## src/rtl/square_pkg.sv

```systemverilog
// Shared types and constants for the square drawer: screen limits, the
// 11-bit coordinate type and the drawer FSM state encoding.
package square_pkg;

    localparam int unsigned SCREEN_W = 640;
    localparam int unsigned SCREEN_H = 480;

    typedef logic [10:0] coord_t;

    typedef enum logic [2:0] {
        StIdle,
        StReq,
        StRelease,
        StErase,
        StDraw,
        StFin
    } state_e;

endpackage

```

## src/rtl/square_scan.sv

```systemverilog
// SIDE x SIDE raster scanner. A start pulse arms the scan, which then emits
// one coordinate per cycle (column inner, row outer) and flags the final one
// with last. Coordinates are origin + offset; in_bounds marks on-screen pixels.
module square_scan
    import square_pkg::*;
#(
    parameter int unsigned SIDE = 16
) (
    input  logic   clk,
    input  logic   reset,
    input  logic   start,
    input  coord_t org_x,
    input  coord_t org_y,
    output logic   active,
    output logic   last,
    output coord_t pix_x,
    output coord_t pix_y,
    output logic   in_bounds
);

    localparam int unsigned CW = (SIDE > 1) ? $clog2(SIDE) : 1;
    localparam logic [CW-1:0] MaxOff = CW'(SIDE - 1);

    logic [CW-1:0] col_q, col_d;
    logic [CW-1:0] row_q, row_d;
    logic          active_q, active_d;
    logic          col_end, row_end;
    // One extra bit so origins near 2047 cannot wrap back on-screen.
    logic [11:0]   sum_x, sum_y;

    // Counter advance: start takes priority so a new pass can follow a last
    // coordinate with no gap.
    always_comb begin
        col_d    = col_q;
        row_d    = row_q;
        active_d = active_q;
        col_end  = (col_q == MaxOff);
        row_end  = (row_q == MaxOff);
        if (start) begin
            active_d = 1'b1;
            col_d    = '0;
            row_d    = '0;
        end else if (active_q) begin
            if (col_end) begin
                col_d = '0;
                if (row_end) begin
                    row_d    = '0;
                    active_d = 1'b0;
                end else begin
                    row_d = row_q + 1'b1;
                end
            end else begin
                col_d = col_q + 1'b1;
            end
        end
    end

    // Origin add and screen clip.
    always_comb begin
        sum_x     = {1'b0, org_x} + 12'(col_q);
        sum_y     = {1'b0, org_y} + 12'(row_q);
        pix_x     = sum_x[10:0];
        pix_y     = sum_y[10:0];
        in_bounds = (sum_x < 12'(SCREEN_W)) && (sum_y < 12'(SCREEN_H));
        active    = active_q;
        last      = active_q && col_end && row_end;
    end

    // Counter registers.
    always_ff @(posedge clk) begin
        if (reset) begin
            col_q    <= '0;
            row_q    <= '0;
            active_q <= 1'b0;
        end else begin
            col_q    <= col_d;
            row_q    <= row_d;
            active_q <= active_d;
        end
    end

endmodule

```

## src/rtl/square_drawer.sv

```systemverilog
// Square drawer: requests an origin from a location picker, then writes a
// SIDE x SIDE white square one pixel per cycle, clipped to 640x480.
// Define SQUARE_ERASE_EN to erase the previous square (black) before each draw.
module square_drawer
    import square_pkg::*;
#(
    parameter int unsigned SIDE = 16
) (
    input  logic        clk,
    input  logic        reset,
    input  logic        go,
    output logic        loc_start,
    input  logic        loc_done,
    input  logic [10:0] x_loc,
    input  logic [10:0] y_loc,
    output logic [10:0] pix_x,
    output logic [10:0] pix_y,
    output logic        pix_color,
    output logic        pix_we,
    output logic        busy,
    output logic        done
);

    state_e state_q, state_d;
    coord_t org_x_q, org_x_d;
    coord_t org_y_q, org_y_d;

`ifdef SQUARE_ERASE_EN
    coord_t prev_x_q, prev_x_d;
    coord_t prev_y_q, prev_y_d;
    logic   prev_valid_q, prev_valid_d;
`endif

    logic   scan_start;
    logic   scan_active;
    logic   scan_last;
    logic   scan_in_bounds;
    coord_t scan_org_x, scan_org_y;
    coord_t scan_x, scan_y;

    // Next-state logic, origin capture and scan sequencing.
    always_comb begin
        state_d    = state_q;
        org_x_d    = org_x_q;
        org_y_d    = org_y_q;
        scan_start = 1'b0;
`ifdef SQUARE_ERASE_EN
        prev_x_d     = prev_x_q;
        prev_y_d     = prev_y_q;
        prev_valid_d = prev_valid_q;
`endif
        unique case (state_q)
            StIdle: begin
                if (go) state_d = StReq;
            end
            StReq: begin
                if (loc_done) begin
                    org_x_d = x_loc;
                    org_y_d = y_loc;
                    state_d = StRelease;
                end
            end
            StRelease: begin
                // Wait for the picker to fall back to idle before scanning.
                if (!loc_done) begin
                    scan_start = 1'b1;
`ifdef SQUARE_ERASE_EN
                    state_d = prev_valid_q ? StErase : StDraw;
`else
                    state_d = StDraw;
`endif
                end
            end
`ifdef SQUARE_ERASE_EN
            StErase: begin
                if (scan_last) begin
                    scan_start = 1'b1;
                    state_d    = StDraw;
                end
            end
`endif
            StDraw: begin
                if (scan_last) begin
`ifdef SQUARE_ERASE_EN
                    prev_x_d     = org_x_q;
                    prev_y_d     = org_y_q;
                    prev_valid_d = 1'b1;
`endif
                    state_d = StFin;
                end
            end
            StFin: begin
                state_d = StIdle;
            end
            default: begin
                state_d = StIdle;
            end
        endcase
    end

    // Scanner origin select and Moore-style outputs.
    always_comb begin
`ifdef SQUARE_ERASE_EN
        scan_org_x = (state_q == StErase) ? prev_x_q : org_x_q;
        scan_org_y = (state_q == StErase) ? prev_y_q : org_y_q;
        pix_color  = (state_q == StDraw);
`else
        scan_org_x = org_x_q;
        scan_org_y = org_y_q;
        pix_color  = 1'b1;
`endif
        pix_x     = scan_x;
        pix_y     = scan_y;
        pix_we    = scan_active && scan_in_bounds;
        loc_start = (state_q == StReq);
        busy      = (state_q != StIdle);
        done      = (state_q == StFin);
    end

    square_scan #(
        .SIDE(SIDE)
    ) u_scan (
        .clk      (clk),
        .reset    (reset),
        .start    (scan_start),
        .org_x    (scan_org_x),
        .org_y    (scan_org_y),
        .active   (scan_active),
        .last     (scan_last),
        .pix_x    (scan_x),
        .pix_y    (scan_y),
        .in_bounds(scan_in_bounds)
    );

    // State and origin registers.
    always_ff @(posedge clk) begin
        if (reset) begin
            state_q <= StIdle;
            org_x_q <= '0;
            org_y_q <= '0;
`ifdef SQUARE_ERASE_EN
            prev_x_q     <= '0;
            prev_y_q     <= '0;
            prev_valid_q <= 1'b0;
`endif
        end else begin
            state_q <= state_d;
            org_x_q <= org_x_d;
            org_y_q <= org_y_d;
`ifdef SQUARE_ERASE_EN
            prev_x_q     <= prev_x_d;
            prev_y_q     <= prev_y_d;
            prev_valid_q <= prev_valid_d;
`endif
        end
    end

endmodule

```

## config.mk

```make
export PLATFORM = ihp-sg13g2
export DESIGN_NAME = square_drawer
export DESIGN_NICKNAME = d
export VERILOG_FILES = /design/src/rtl/square_pkg.sv /design/src/rtl/square_scan.sv /design/src/rtl/square_drawer.sv
export SDC_FILE = /design/constraint.sdc
export NUM_CORES = 1
export LEC_CHECK = 0
export BUFFER_PORTS_ARGS = -buffer_cell sg13g2_buf_2
export CORE_MARGIN = 20
export CORE_UTILIZATION = 55
export CTS_CLUSTER_SIZE = 6
export DETAILED_ROUTE_END_ITERATION = 7
export MAX_ROUTING_LAYER = Metal4
export PLACE_DENSITY = 0.82
export SLEW_MARGIN = 5
export SYNTH_ARGS = -nofsm -noshare
export SYNTH_HDL_FRONTEND = slang
export SYNTH_HIERARCHICAL = 1
export SYNTH_SLANG_ARGS = --single-unit
export TNS_END_PERCENT = 5
```

## constraint.sdc

```tcl
create_clock -name clk -period 1.5 [get_ports clk]
set_input_delay 0.225 -clock clk [delete_from_list [all_inputs] [get_ports clk]]
set_output_delay 0.225 -clock clk [all_outputs]
set_load 0.05 [all_outputs]
```

# Word-level counts from Yosys, hierarchy flattened
# Cells that the tools add are included.
[totals]
ff_bits = 34
input_bits = 26
output_inout_bits = 27
elab_cells = 45
[op_classes]
add_sub_neg = 4
magnitude_cmp = 2
n_eq_ne = 10
mux = 13
reduce_logical = 10
[ops]
columns = ["cell", "count"]
rows = [
  ["11-bit by 4-bit adder with 12-bit output", 2],
  ["12-bit by 10-bit < comparator with 1-bit output, second input constant", 1],
  ["12-bit by 9-bit < comparator with 1-bit output, second input constant", 1],
  ["3-bit 2-to-1 mux", 4],
  ["3-bit case mux with 4 select lines", 1],
  ["4-bit by 1-bit adder with 4-bit output, second input constant", 2],
  ["4-bit equality test, second input constant", 2],
  ["4-bit 2-to-1 mux", 2],
  ["3-bit equality test, second input constant", 2],
  ["1-bit 2-to-1 mux", 6],
  ["2-bit inequality test, second input constant", 3],
  ["1-bit logical AND", 4],
  ["2-bit AND reduction", 2],
  ["4-bit AND reduction", 1],
  ["3-bit by 1-bit equality test with 1-bit output, second input constant", 1],
  ["3-bit by 2-bit equality test with 1-bit output, second input constant", 1],
  ["3-bit logical NOT", 1],
  ["3-bit nonzero test", 1],
  ["2-bit by 1-bit inequality test with 1-bit output, second input constant", 1],
  ["2-bit OR reduction", 1],
]

# Logic depth before layout (Yosys ltp)
# Gate-level depths: netlist of run 1.
[depth]
depth_word = 5
mapped_depth = 7
ltp_nobuf = 6

# Cells and area by module
# Netlist of run 1, hierarchy kept.
[modules_own_cells]
columns = ["module", "instances", "cells_each", "area_each_um2", "seq_area_each_um2"]
rows = [
  ["square_drawer", 1, 122, 2375.0, 1224.7],
  ["square_scan", 1, 128, 1705.5, 440.9],
]

# Least setup slack after synthesis of run 1
# No wires, ideal clock.
[synth_path]
path_type = "register to output"
from = "register u_scan.col_q[1]"
to = "output port pix_x[10]"
t_arrival_ns = 1.201
required_time_ns = 1.275
slack_ns = 0.074
path_stages_with_launch = 6
n_path_buf = 0
cell_sequence = "dfrbpq_1 > a22oi_1 > nor4_1 > nor4_2 > nor3_1 > xor2_1"
[synth_between]
elab_chain_cells = 1
[synth_lines]
columns = ["element", "line_no", "text"]
rows = [
  ["start: declaration", "square_scan.sv:24", "logic [CW-1:0] col_q, col_d;"],
  ["start signal: assignment", "square_scan.sv:76", "col_q <= col_d;"],
  ["11-bit by 4-bit adder with 12-bit output", "square_scan.sv:60", "sum_x = {1'b0, org_x} + 12'(col_q);"],
  ["end: declaration", "square_drawer.sv:16", "output logic [10:0] pix_x,"],
]
# Every way passes these cells.

# Worst setup path after layout of run 1
[layout_path]
from = "register org_y_q[1]"
to = "output port pix_y[7]"
[layout_between]
elab_chain_cells = 1
[layout_lines]
columns = ["element", "line_no", "text"]
rows = [
  ["start: declaration", "square_drawer.sv:26", "coord_t org_y_q, org_y_d;"],
  ["start signal: assignment", "square_drawer.sv:149", "org_y_q <= org_y_d;"],
  ["11-bit by 4-bit adder with 12-bit output", "square_scan.sv:61", "sum_y = {1'b0, org_y} + 12'(row_q);"],
  ["end: declaration", "square_drawer.sv:17", "output logic [10:0] pix_y,"],
]
# Every way passes these cells.

==> results by group, run 1 <==
Power
  • Combinational share of power: 13.2%
  • Pint: 1.63 mW
  • Sw Pwr: 0.391 mW
  • Sw frac: between 10% and 20%
  • Power, Total: 2.02 mW
  • VDD IR max: 6800 uV
  • Pwr dens: 389 nW/um2
  • Clock network power share: 22.7%
  • P_leak: 156 nW
  • Sequential power share: 64.1%

Cells and area
  • Layout cell share with drive strength beyond 1: 24.7%
  • Fill cell count: 323
  • Final core utilization: between 70 and 80%
  • Post-Layout Cell Count: 365
  • Ant. Diodes: 0
  • Final Net Count: a little under 400
  • Layout area overhead: 27.0%
  • Post-Layout Inst Area: 5180 um2

Timing
  • Worst rel slew slack: 88.6%
  • Worst Skew: 0.00533 ns
  • Setup TNS: -0.228 ns
  • Worst hold slack: 0.160 ns
  • Max-fanout violation count: 0
  • Final-report max-slew violation count: 0
  • Slew @ Worst Pin: 0.286 ns
  • Min setup slack post-route: -0.0661 ns
  • Hold Fails Final Rpt: 0
  • Fin crit period: about 1.6 ns
  • RSZ-0062 raised after global routing: true
  • Fmax: 0.639 GHz
  • Final period util: 104%
  • Final setup fails: 7

Floorplanning
  • DIE WIDTH: 126 um
  • Ports: 53
  • Rows: 22
  • Tapcell Cnt: 0
  • Die height: 126 um
  • Core area: 7150 um2
  • Initial core utilization: 57.1%
  • Die area: 15900 um2

Critical path
  • Crit-path slowest cell: dfrbpq_2
  • Worst Path Required: 1.27 ns
  • Worst EP arrival: between 1 and 1.5 ns
  • Delay-heaviest family, CP: simple AND/OR/NAND/NOR gates
  • Crit-path max FO: 6
  • Biggest cell delay along the critical path: 0.20 ns
  • Worst setup SP type: flop
  • Crit path buf inv count: 2
  • Worst R2R End: state_q[0]
  • FF-to-FF path depth: 6
  • R2r startpoint: u_scan/col_q[0]
  • Setup Crit Path Kind: reg -> out
  • Reg-to-reg slack, setup: 0.31 ns
  • CP endpoint kind: output pin
  • Crit-path cells: a22oi_1, or4_1, a21oi_2, buf_2, nand3_1, xnor2_1, buf_8

Yosys
  • Sequential element share of the synthesized area: 40.8%
  • Distinct cells, synth: 35
  • Cells after synthesis: 250
  • #FFs+latches synth: 34
  • Yosys warns: 4
  • Mapped cell area: 4080 um2
  • Mean Syn Cell Area: 16.3 um2

Run status
  • Status: complete, but fails checks
  • Failing checks: negative setup slack

Placement
  • Dpl hpwl: 5690 um
  • Worst slack, placed: 0.0596 ns
  • Placed cell count: 340
  • Routability cong.: 0.648
  • PortBufs: 51
  • Area after DPL: roughly 4800 um2

Clock network
  • CTS tree: done
  • Worst-Skew Late Latency: 0.23 ns
  • Clk sinks: 34
  • Clk buf depth: 2
  • TritonCTS Buffers: 9
  • Htree depth: 3
  • Hold Buf Count CTS: 0
  • Root buf cell: buf_4
  • CTS clk-pin slew, worst paths: 0.04 ns

GRT
  • Initial antenna violation count: 0
  • Pin count of the biggest net entering global routing: 9
  • GRT Residual Overflow: 0
  • Vias in the first global route: 1939
  • GRT Overall Usage: 9.51%
  • First-pass GRT wire length: 12000 um

Routing
  • Drt total wl: between 7000 and 8000 um
  • DRT Pass-1 Iters: 4
  • Drt via density: 5.17
  • WL Metal3: 3050 um
  • Final ANT Viol Nets: 0
  • Metal4 WL: around 110 um
  • DRT iter0 DRCs: ~70
  • DRC violations left: 0
  • Vias: 1888
  • DR WL/cell: a little over 20 um
  • Wire length on Metal2: 4320 um

Hold path
  • HP Class: in -> reg
  • Hold Path Sink: state_q[1]
  • Hold path cells: 3
  • Min-Delay Startpoint: loc_done

Run
  • Max-cap violations: 0
## cell usage after synthesis
cell	number	area share, %
nor2b_1	46	10
dfrbpq_1	34	41
nor2_1	25	4.4
mux2_1	21	9.3
xnor2_1	21	7.5
xor2_1	15	5.3
nand2_1	12	2.1
buf_1	7	1.2
inv_1	6	0.80
nand4_1	6	1.6
a21oi_1	5	1.1
and3_1	4	1.2
buf_8	4	2.3
nand3_1	4	0.89
nor3_1	4	0.89
o21ai_1	4	0.89
and2_1	3	0.67
nand2b_1	3	0.67
nor4_1	3	0.80
or2_1	3	0.67
a22oi_1	2	0.53
buf_2	2	0.44
mux2_2	2	0.98
nand3b_1	2	0.62
tiehi	2	0.36
a21o_1	1	0.31
a21oi_2	1	0.36
a221oi_1	1	0.36
buf_4	1	0.36
nand2_2	1	0.27
nor3_2	1	0.40
nor4_2	1	0.53
or2_2	1	0.27
or3_1	1	0.31
or4_1	1	0.36
## power by group through the flow
| stage | combinational (mW) | sequential [mW] | clock (mW) |
|---|---|---|---|
| detailed placement | 0.253 | 1.30 | 0 |
| CTS | 0.265 | 1.29 | 0.470 |
| global route | 0.287 | 1.29 | 0.507 |
| floorplan | 0.199 | 1.30 | 0 |
| finish | 0.267 | 1.29 | 0.457 |
| global placement | 0.251 | 1.30 | 0 |
## how the worst max path moves through the flow
stage | start | endpoint | slack (ns) | cells after the start
global route | org_y_q[1] | pix_y[7] | -0.19 | 7
global placement | org_x_q[1] | pix_x[10] | 0.12 | 7
CTS | org_y_q[1] | pix_y[7] | -0.07 | 7
floorplan | u_scan/col_q[1] | pix_x[10] | 0.07 | 5
detailed placement | org_y_q[1] | pix_y[8] | 0.06 | 6
finish | org_y_q[1] | pix_y[7] | -0.07 | 7
## repair_timing
action / 4_1_cts / 5_1_grt
gates resized for setup: 34 / 7
pin swaps: 11 / 4
endpoints found under the setup margin: 13 / 14
setup buffers: 9 / 1
## cell families after synthesis
family	Yosys count	synth area share (%)
buffers and inverters	20	5.16
AND/OR/NAND/NOR	121	27.0
AO/OA/AOI/OAI	14	3.56
multiplexers	23	10.3
flip-flops	34	40.8
other	2	0.356
XOR/XNOR	36	12.8
## placed cells by master, fill, tap and decap left out, types with 3 or more instances in the layout
| cell type | synthesis | layout |
|---|---|---|
| buf_8 | 4 | 4 |
| o21ai_1 | 4 | 4 |
| nor2b_1 | 46 | 46 |
| xor2_1 | 15 | 15 |
| and3_1 | 4 | 4 |
| nand4_1 | 6 | 6 |
| nand2b_1 | 3 | 3 |
| xnor2_1 | 21 | 21 |
| nor4_2 | 1 | 3 |
| dfrbpq_1 | 34 | 23 |
| tiehi | 2 | 35 |
| dfrbpq_2 | 0 | 11 |
| or2_1 | 3 | 3 |
| buf_4 | 1 | 20 |
| nand2_2 | 1 | 3 |
| a21oi_1 | 5 | 5 |
| nand2_1 | 12 | 10 |
| buf_2 | 2 | 39 |
| nor3_2 | 1 | 3 |
| nand3_1 | 4 | 4 |
| buf_1 | 7 | 27 |
| mux2_1 | 21 | 21 |
| inv_1 | 6 | 12 |
| nor2_1 | 25 | 23 |
## routing by layer
layer	vias up	part of all wire, %	track usage [%]
Metal1	1036	-	-
Metal2	812	58	18.1
Metal3	40	41	10.2
Metal4	0	1.4	0
Metal5	-	0	-
## worst min-delay path, delay by kind of cell
kind / cells / cell delay (ns)
buf+inv: 2 / 0.10
simple gates: 1 / 0.04
## registers in the layout, summed over array words and instances, names as in the netlist
register	cells
org_x_q	11
org_y_q	11
state_q	3
u_scan/active	1
u_scan/col_q	4
u_scan/row_q	4
## cell type report
cell class	instances	area, um2	area share [%]
inverters	6	32.7	0.630
flip-flops and latches	34	1690	32.5
tie cells	35	254	4.90
clock inverters	6	32.7	0.630
repair buffers	81	804	15.5
clock buffers	9	131	2.52
multi-input cells	194	2240	43.3
Note: power is estimated with default switching activity, not from simulation.
==> run 2: changes to the inputs <==
--- a/config.mk
+++ b/config.mk
@@ -7,11 +7,12 @@
 export LEC_CHECK = 0
 export BUFFER_PORTS_ARGS = -buffer_cell sg13g2_buf_2
 export CORE_MARGIN = 20
-export CORE_UTILIZATION = 55
+export CORE_UTILIZATION = 40
+export CTS_BUF_LIST = sg13g2_buf_4 sg13g2_buf_8
 export CTS_CLUSTER_SIZE = 6
 export DETAILED_ROUTE_END_ITERATION = 7
 export MAX_ROUTING_LAYER = Metal4
-export PLACE_DENSITY = 0.82
+export PLACE_DENSITY = 0.63
 export SLEW_MARGIN = 5
 export SYNTH_ARGS = -nofsm -noshare
 export SYNTH_HDL_FRONTEND = slang
==> run 2 against run 1 <==
Effect of this change:
- the flow still finishes with violations (negative setup slack)
- clock skew up 0.00064 ns
- non-clock buffer count up 3
- core utilization fell by 20 points
- via count about the same
==> results by group, run 2 (same netlist as run 1, synthesis figures left out) <==
Critical path
  • Setup Crit Path Kind: reg -> out
  • Crit path buf inv count: 1 (-1)
  • R2r startpoint: u_scan/col_q[1]
  • Crit-path slowest cell: dfrbpq_2
  • Delay-heaviest family, CP: compound AO/OA/AOI/OAI gates
  • Worst setup SP type: flop
  • Worst R2R End: state_q[0]
  • Worst Path Required: 1.27 ns (about the same)
  • CP endpoint kind: output pin
  • Crit-path cells: a22oi_1, nor4_2, nor4_2, o21ai_1, a221oi_1, and2_1, buf_8
  • FF-to-FF path depth: 7 (+1)
  • Reg-to-reg slack, setup: 0.27 ns (-0.04 ns)
  • Crit-path max FO: 3 (-3)
  • Worst EP arrival: 1.37 ns (+0.03 ns)
  • CP most frequent cell: nor4_2
  • Biggest cell delay along the critical path: 0.20 ns (about the same)

Placement
  • Area after DPL: 4800 um2 (+0.95%)
  • PortBufs: 51 (unchanged)
  • Placed cell count: 346 (+1.8%)
  • Dpl hpwl: 6030 um (+6.0%)
  • Routability cong.: 0.627 (-3.2%)

Timing
  • Worst Skew: 0.00596 ns (+0.000636 ns)
  • Slew @ Worst Pin: 0.204 ns (-0.0819 ns)
  • Setup TNS: -0.279 ns (-0.0509 ns)
  • Final period util: 106% (+1.9 points)
  • Final setup fails: 8 (+1)
  • Final-report max-slew violation count: 0 (unchanged)
  • Min setup slack post-route: -0.0940 ns (-0.0279 ns)
  • Fmax: 0.627 GHz (-1.8%)
  • Worst rel slew slack: 91.9% (+3.3 points)
  • Hold Fails Final Rpt: 0 (unchanged)
  • Worst hold slack: 0.173 ns (+0.0131 ns)
  • Max-fanout violation count: 0 (unchanged)
  • Fin crit period: 1.59 ns (+0.0279 ns)
  • RSZ-0062 raised after global routing: true

Cells and area
  • Commonest non-fill, non-tap cell in the layout: nor2b_1
  • Layout cell share with drive strength beyond 1: 23.1% (-1.6 points)
  • Final Net Count: 390 (+0.78%)
  • Post-Layout Cell Count: 368 (+0.82%)
  • Post-Layout Inst Area: 5210 um2 (+0.60%)
  • Layout area overhead: 27.7%
  • Register Area: 1680 um2 (-0.11%)
  • Commonest cells after routing, fill and taps aside: nor2b_1, buf_2, tiehi, buf_1, dfrbpq_1
  • Fill cell count: 613 (+90%)
  • Biggest regs: org_x_q (11), org_y_q (11)
  • Ant. Diodes: 0 (unchanged)
  • Multi-input gate area: 2220 um2 (-1.1%)

Floorplanning
  • Die height: 141 um (+12%)
  • Die area: 19900 um2 (+25%)
  • Initial core utilization: 41.2% (-16 points)
  • Ports: 53 (unchanged)
  • DIE WIDTH: 141 um (+12%)
  • Core area: 9910 um2 (+39%)
  • Tapcell Cnt: 0 (unchanged)
  • Rows: 26 (+18%)

GRT
  • Pin count of the biggest net entering global routing: 9 (unchanged)
  • Initial antenna violation count: 0 (unchanged)
  • Vias in the first global route: 1997 (+3.0%)
  • GRT Residual Overflow: 0 (unchanged)
  • First-pass GRT wire length: 12100 um (+0.96%)
  • GRT Overall Usage: 7.72% (-1.8 points)

Power
  • Sequential power share: 64.0% (about the same)
  • Pwr dens: 387 nW/um2 (-0.58%)
  • Sw Pwr: 0.386 mW (-1.2%)
  • P_leak: 311 nW (+99%)
  • VDD IR max: 4310 uV (-37%)
  • Sw frac: 19.1% (-0.24 points)
  • Clock network power share: 22.4% (-0.3 points)
  • Pint: 1.63 mW (+0.30%)
  • Combinational share of power: 13.6% (+0.4 points)
  • Power, Total: 2.02 mW (about the same)

Run status
  • Failing checks: negative setup slack
  • Status: complete, but fails checks

Routing
  • Final ANT Viol Nets: 0 (unchanged)
  • DRT iter0 DRCs: 113 (+57%)
  • DRC violations left: 0 (unchanged)
  • Drt total wl: 7800 um (+4.3%)
  • DRT Pass-1 Iters: 4 (unchanged)
  • DR WL/cell: 21.2 um (+3.4%)
  • Drt via density: 5.13 (-0.87%)
  • Vias: 1887 (-0.053%)

Clock network
  • CTS tree: done
  • Clk buf depth: 2 (unchanged)
  • Htree depth: 3 (unchanged)
  • Worst-Skew Late Latency: 0.22 ns (about the same)
  • TritonCTS Buffers: 9 (unchanged)
  • Clk sinks: 34 (unchanged)
  • Root buf cell: buf_4
  • Hold Buf Count CTS: 0 (unchanged)
  • CTS clk-pin slew, worst paths: 0.04 ns (about the same)

Hold path
  • Hold path cells: 3 (unchanged)
  • Min-Delay Startpoint: loc_done
  • Hold Path Sink: state_q[1]
  • HP Class: in -> reg

Run
  • Max-cap violations: 0 (unchanged)
==> run 2: cell type report <==
| cell class | instances | share of cell area [%] |
|---|---|---|
| repair buffers | 84 | 16.5 |
| multi-input cells | 194 | 42.6 |
| tie cells | 35 | 4.87 |
| clock inverters | 6 | 0.627 |
| flip-flops and latches | 34 | 32.3 |
| clock buffers | 9 | 2.51 |
| inverters | 6 | 0.627 |
==> run 2: power by group through the flow <==
stage,logic (mW),registers (mW),clock network [mW]
global placement,0.256,1.30,0
global route,0.295,1.29,0.507
detailed placement,0.257,1.30,0
floorplan,0.199,1.30,0
finish,0.275,1.29,0.451
CTS,0.269,1.29,0.469
==> run 2: stage by stage <==
step	utilization [%]	worst slack (ns)
3_3_place_gp	48.4	0.105
4_1_cts	51.9	-0.0936
3_5_place_dp	48.4	0.0631
2_1_floorplan	-	0.0744
5_1_grt	52.6	-0.190
6_report	52.6	-0.0940
==> run 2: worst min-delay path: cells and delay by family <==
kind	cells	cell delay (ns)
buffers and inverters	2	0.10
AND/OR/NAND/NOR	1	0.04
==> run 2: routing by layer <==
layer	track usage, %	part of all wire, %	routed length, um	vias up
Metal1	-	-	-	1046
Metal3	8.11	41	3230	24
Metal4	0	2.3	183	0
Metal2	14.9	56	4390	817
Metal5	-	0	0	-
==> run 2: timing repair <==
| item | 4_1_cts | 5_1_grt |
|---|---|---|
| setup endpoints to repair | 13 | 16 |
| resized for setup | 27 | 12 |
| pin swaps | 11 | 4 |
| setup buffers | 7 | 0 |
| cloned | 0 | 0 |
==> run 2: worst max path at each step <==
stage | startpoint | end | slack (ns) | cells after the start
6_report | u_scan/col_q[1] | pix_we | -0.09 | 7
5_1_grt | org_y_q[1] | pix_y[8] | -0.19 | 7
4_1_cts | u_scan/col_q[1] | pix_we | -0.09 | 7
3_5_place_dp | org_x_q[1] | pix_x[10] | 0.06 | 7
3_3_place_gp | u_scan/col_q[1] | pix_x[10] | 0.11 | 7
2_1_floorplan | u_scan/col_q[1] | pix_x[10] | 0.07 | 5
==> run 3: changes to the inputs <==
--- a/config.mk
+++ b/config.mk
@@ -5,6 +5,7 @@
 export SDC_FILE = /design/constraint.sdc
 export NUM_CORES = 1
 export LEC_CHECK = 0
+export ABC_AREA = 1
 export BUFFER_PORTS_ARGS = -buffer_cell sg13g2_buf_2
 export CORE_MARGIN = 20
 export CORE_UTILIZATION = 40
==> run 3 against run 2 <==
Effect of this change:
- the run still ends with negative setup slack unresolved
- clock power increased by 3%
- register-to-register slack got worse by 0.03 ns
- sequential cell count unchanged
- sequential power increased by 20%
- first-iteration DRC count decreased by 15%
- non-clock buffer count increased by 37
- combinational power increased to 4.0 times the previous value
- clock-buffer cell count unchanged
- critical path type unchanged
- critical endpoint is now pix_x[10]
- largest cell class is now flip-flops and latches
- largest power group unchanged
==> results by group, run 3 <==
Floorplanning
  • Core area: 8670 um2 (-13%)
  • Die area: 18500 um2 (-7.2%)
  • Initial core utilization: 42.4% (+1.2 points)
  • Die height: 136 um (-3.6%)
  • DIE WIDTH: 136 um (-3.6%)
  • Rows: 24 (-7.7%)
  • Ports: 53 (unchanged)
  • Tapcell Cnt: 0 (unchanged)

Critical path
  • FF-to-FF path depth: 11 (+4)
  • Setup Crit Path Kind: reg -> out
  • Worst setup SP type: flop
  • R2r startpoint: u_scan/col_q[0]
  • Reg-to-reg slack, setup: 0.24 ns (-0.03 ns)
  • Worst Path Required: 1.27 ns (about the same)
  • Worst EP arrival: 1.54 ns (+0.17 ns)
  • CP endpoint kind: output pin
  • Crit-path max FO: 3 (unchanged)
  • Worst R2R End: state_q[0]

Yosys
  • Distinct cells, synth: 27 (-23%)
  • Ranking of synthesized cells by area: dfrbpq_1, a21oi_1, inv_1, nand2_1, o21ai_1
  • Cells after synthesis: 262 (+4.8%)
  • Synth Flop Type: dfrbpq_1
  • Sequential element share of the synthesized area: 45.3% (+4.5 points)
  • Yosys warns: 4 (unchanged)
  • Top cells by count, synth: inv_1, dfrbpq_1, nand2_1
  • #FFs+latches synth: 34 (unchanged)
  • Synth top area share: 45.3% (+4.5 points)
  • Count leader, synth: inv_1
  • Yosys top cell by area: dfrbpq_1
  • Mapped cell area: 3680 um2 (-9.9%)
  • Mean Syn Cell Area: 14.0 um2 (-14%)

Routing
  • Final ANT Viol Nets: 0 (unchanged)
  • DRT iter0 DRCs: 96 (-15%)
  • DR WL/cell: 17.8 um (-16%)
  • DRC violations left: 0 (unchanged)
  • Drt via density: 4.65 (-9.3%)
  • Drt total wl: 7540 um (-3.4%)
  • DRT Pass-1 Iters: 4 (unchanged)
  • Vias: 1972 (+4.5%)

Clock network
  • Hold Buf Count CTS: 0 (unchanged)
  • Clk sinks: 34 (unchanged)
  • TritonCTS Buffers: 9 (unchanged)
  • CTS tree: done
  • CTS clk-pin slew, worst paths: 0.04 ns (about the same)
  • Worst-Skew Late Latency: 0.23 ns (about the same)
  • Root buf cell: buf_4
  • Htree depth: 3 (unchanged)
  • Clk buf depth: 2 (unchanged)

Hold path
  • Min-Delay Startpoint: reset
  • Hold Path Sink: state_q[0]
  • HP Class: in -> reg
  • Hold path cells: 2 (-1)

Cells and area
  • Final Net Count: 445 (+14%)
  • Ant. Diodes: 0 (unchanged)
  • Commonest cells after routing, fill and taps aside: buf_1, inv_1, buf_2, tiehi, dfrbpq_1
  • Post-Layout Cell Count: 424 (+15%)
  • Biggest regs: org_x_q (11), org_y_q (11)
  • Layout cell share with drive strength beyond 1: 24.5% (+1.4 points)
  • Layout area overhead: 42.8%
  • Fill cell count: 487 (-21%)
  • Post-Layout Inst Area: 5250 um2 (+0.73%)
  • Commonest non-fill, non-tap cell in the layout: buf_1

Timing
  • Worst rel slew slack: 91.3% (-0.61 points)
  • Fin crit period: 1.76 ns (+0.169 ns)
  • Slew @ Worst Pin: 0.219 ns (+0.0154 ns)
  • Final setup fails: 14 (+6)
  • Min setup slack post-route: -0.263 ns (-0.169 ns)
  • Final-report max-slew violation count: 0 (unchanged)
  • Max-fanout violation count: 0 (unchanged)
  • Fmax: 0.567 GHz (-9.6%)
  • Final period util: 118% (+11 points)
  • Worst Skew: 0.00490 ns (-0.00106 ns)
  • Setup TNS: -2.44 ns (-2.16 ns)
  • RSZ-0062 raised after global routing: true
  • Hold Fails Final Rpt: 0 (unchanged)

Placement
  • Routability cong.: 0.617 (-1.5%)
  • PortBufs: 51 (unchanged)
  • Dpl hpwl: 5670 um (-6.0%)
  • Placed cell count: 386 (+12%)
  • Area after DPL: 4640 um2 (-3.2%)

Run status
  • Status: complete, but fails checks
  • Failing checks: negative setup slack

Run
  • Max-cap violations: 0 (unchanged)

Power
  • Sw frac: 31.5% (+12 points)
  • Sequential power share: 50.0% (-14 points)
  • Combinational share of power: 35.1% (+22 points)
  • Pwr dens: 591 nW/um2 (+53%)
  • Sw Pwr: 0.979 mW (+150%)
  • Pint: 2.13 mW (+30%)
  • Clock network power share: 14.9% (-7.5 points)
  • P_leak: 243 nW (-22%)
  • VDD IR max: 5840 uV (+35%)

GRT
  • GRT Overall Usage: 8.12% (+0.40 points)
  • Initial antenna violation count: 0 (unchanged)
  • Pin count of the biggest net entering global routing: 9 (unchanged)
  • Vias in the first global route: 2046 (+2.5%)
  • First-pass GRT wire length: 11900 um (-2.2%)
  • GRT Residual Overflow: 0 (unchanged)
[run 3: changes by cell type after synthesis, moves of 4 or more]
| cell | previous run | this run |
|---|---|---|
| nor2b_1 | 46 | 5 |
| inv_1 | 6 | 45 |
| a21oi_1 | 5 | 28 |
| mux2_1 | 21 | 0 |
| nand2_1 | 12 | 32 |
| o21ai_1 | 4 | 24 |
| xnor2_1 | 21 | 8 |
| nand2_2 | 1 | 7 |
| nor3_1 | 4 | 10 |
| buf_1 | 7 | 2 |
| nand3_1 | 4 | 9 |
| nand4_1 | 6 | 2 |
| nor2_1 | 25 | 21 |
[run 3: cell type report]
class	count	area, um2	area share (%)
inverters	46	259	4.94
clock inverters	7	38.1	0.726
clock buffers	9	131	2.49
flip-flops and latches	34	1670	31.9
multi-input cells	172	1660	31.7
repair buffers	121	1230	23.5
tie cells	35	254	4.84
[run 3: worst max-delay path by stage]
stage	start	end	slack, ns	cells past startpoint
final	u_scan/col_q[1]	pix_x[10]	-0.26	12
after detailed placement	org_x_q[1]	pix_we	-0.08	15
after global routing	org_x_q[0]	pix_x[2]	-0.40	13
after floorplan	u_scan/col_q[0]	pix_x[10]	-0.09	10
after global placement	org_x_q[1]	pix_we	-0.07	15
after CTS	u_scan/col_q[0]	pix_x[10]	-0.27	12
[run 3: per-layer routing]
metal,global-route usage [%],wire length [um],up-vias
Metal1,-,-,1135
Metal3,9.35,3220,14
Metal2,14.6,4240,823
Metal5,-,0,-
Metal4,0,76,0
[run 3: power by group through the flow]
stage | registers [mW] | clock network [mW] | logic, mW
CTS | 1.55 | 0.482 | 1.05
floorplan | 1.55 | 0 | 0.705
finish | 1.55 | 0.463 | 1.09
detailed placement | 1.57 | 0 | 0.946
global placement | 1.56 | 0 | 0.939
global route | 1.57 | 0.523 | 1.18
[run 3: timing repair]
action	CTS	global route
setup buffers	25	1
cloned	0	0
endpoints found under the hold margin	0	0
gates resized for setup	29	23
endpoints found under the setup margin	13	18
pin swaps	10	3
[run 3: worst max-delay path: stages, from the launching register on]
cell and delay, ns:
dfrbpq_2 0.19, nor2_1 0.05, o21ai_1 0.12, nand2_1 0.09, nand2_2 0.05, nand2_2 0.07, nand2_2 0.04, nand3_1 0.10
nor2b_2 0.08, nand4_1 0.15, buf_2 0.12, xnor2_1 0.13, buf_8 0.13
[run 3: kinds of logic after synthesis]
kind of cell | synth area share [%]
XOR/XNOR | 8.69
buffers and inverters | 9.97
AO/OA/AOI/OAI | 13.1
other | 0.395
flip-flops | 45.3
AND/OR/NAND/NOR | 22.5
[run 3: per-stage QoR]
step | utilization (%) | worst slack (ns) | power, mW | hold WS [ns]
floorplan | - | -0.0948 | 2.25 | 0.265
global placement | 53.6 | -0.0698 | 2.50 | 0.280
detailed placement | 53.6 | -0.0782 | 2.51 | 0.282
CTS | 59.7 | -0.272 | 3.08 | 0.145
global route | 60.6 | -0.396 | 3.27 | 0.131
finish | 60.6 | -0.263 | 3.11 | 0.148
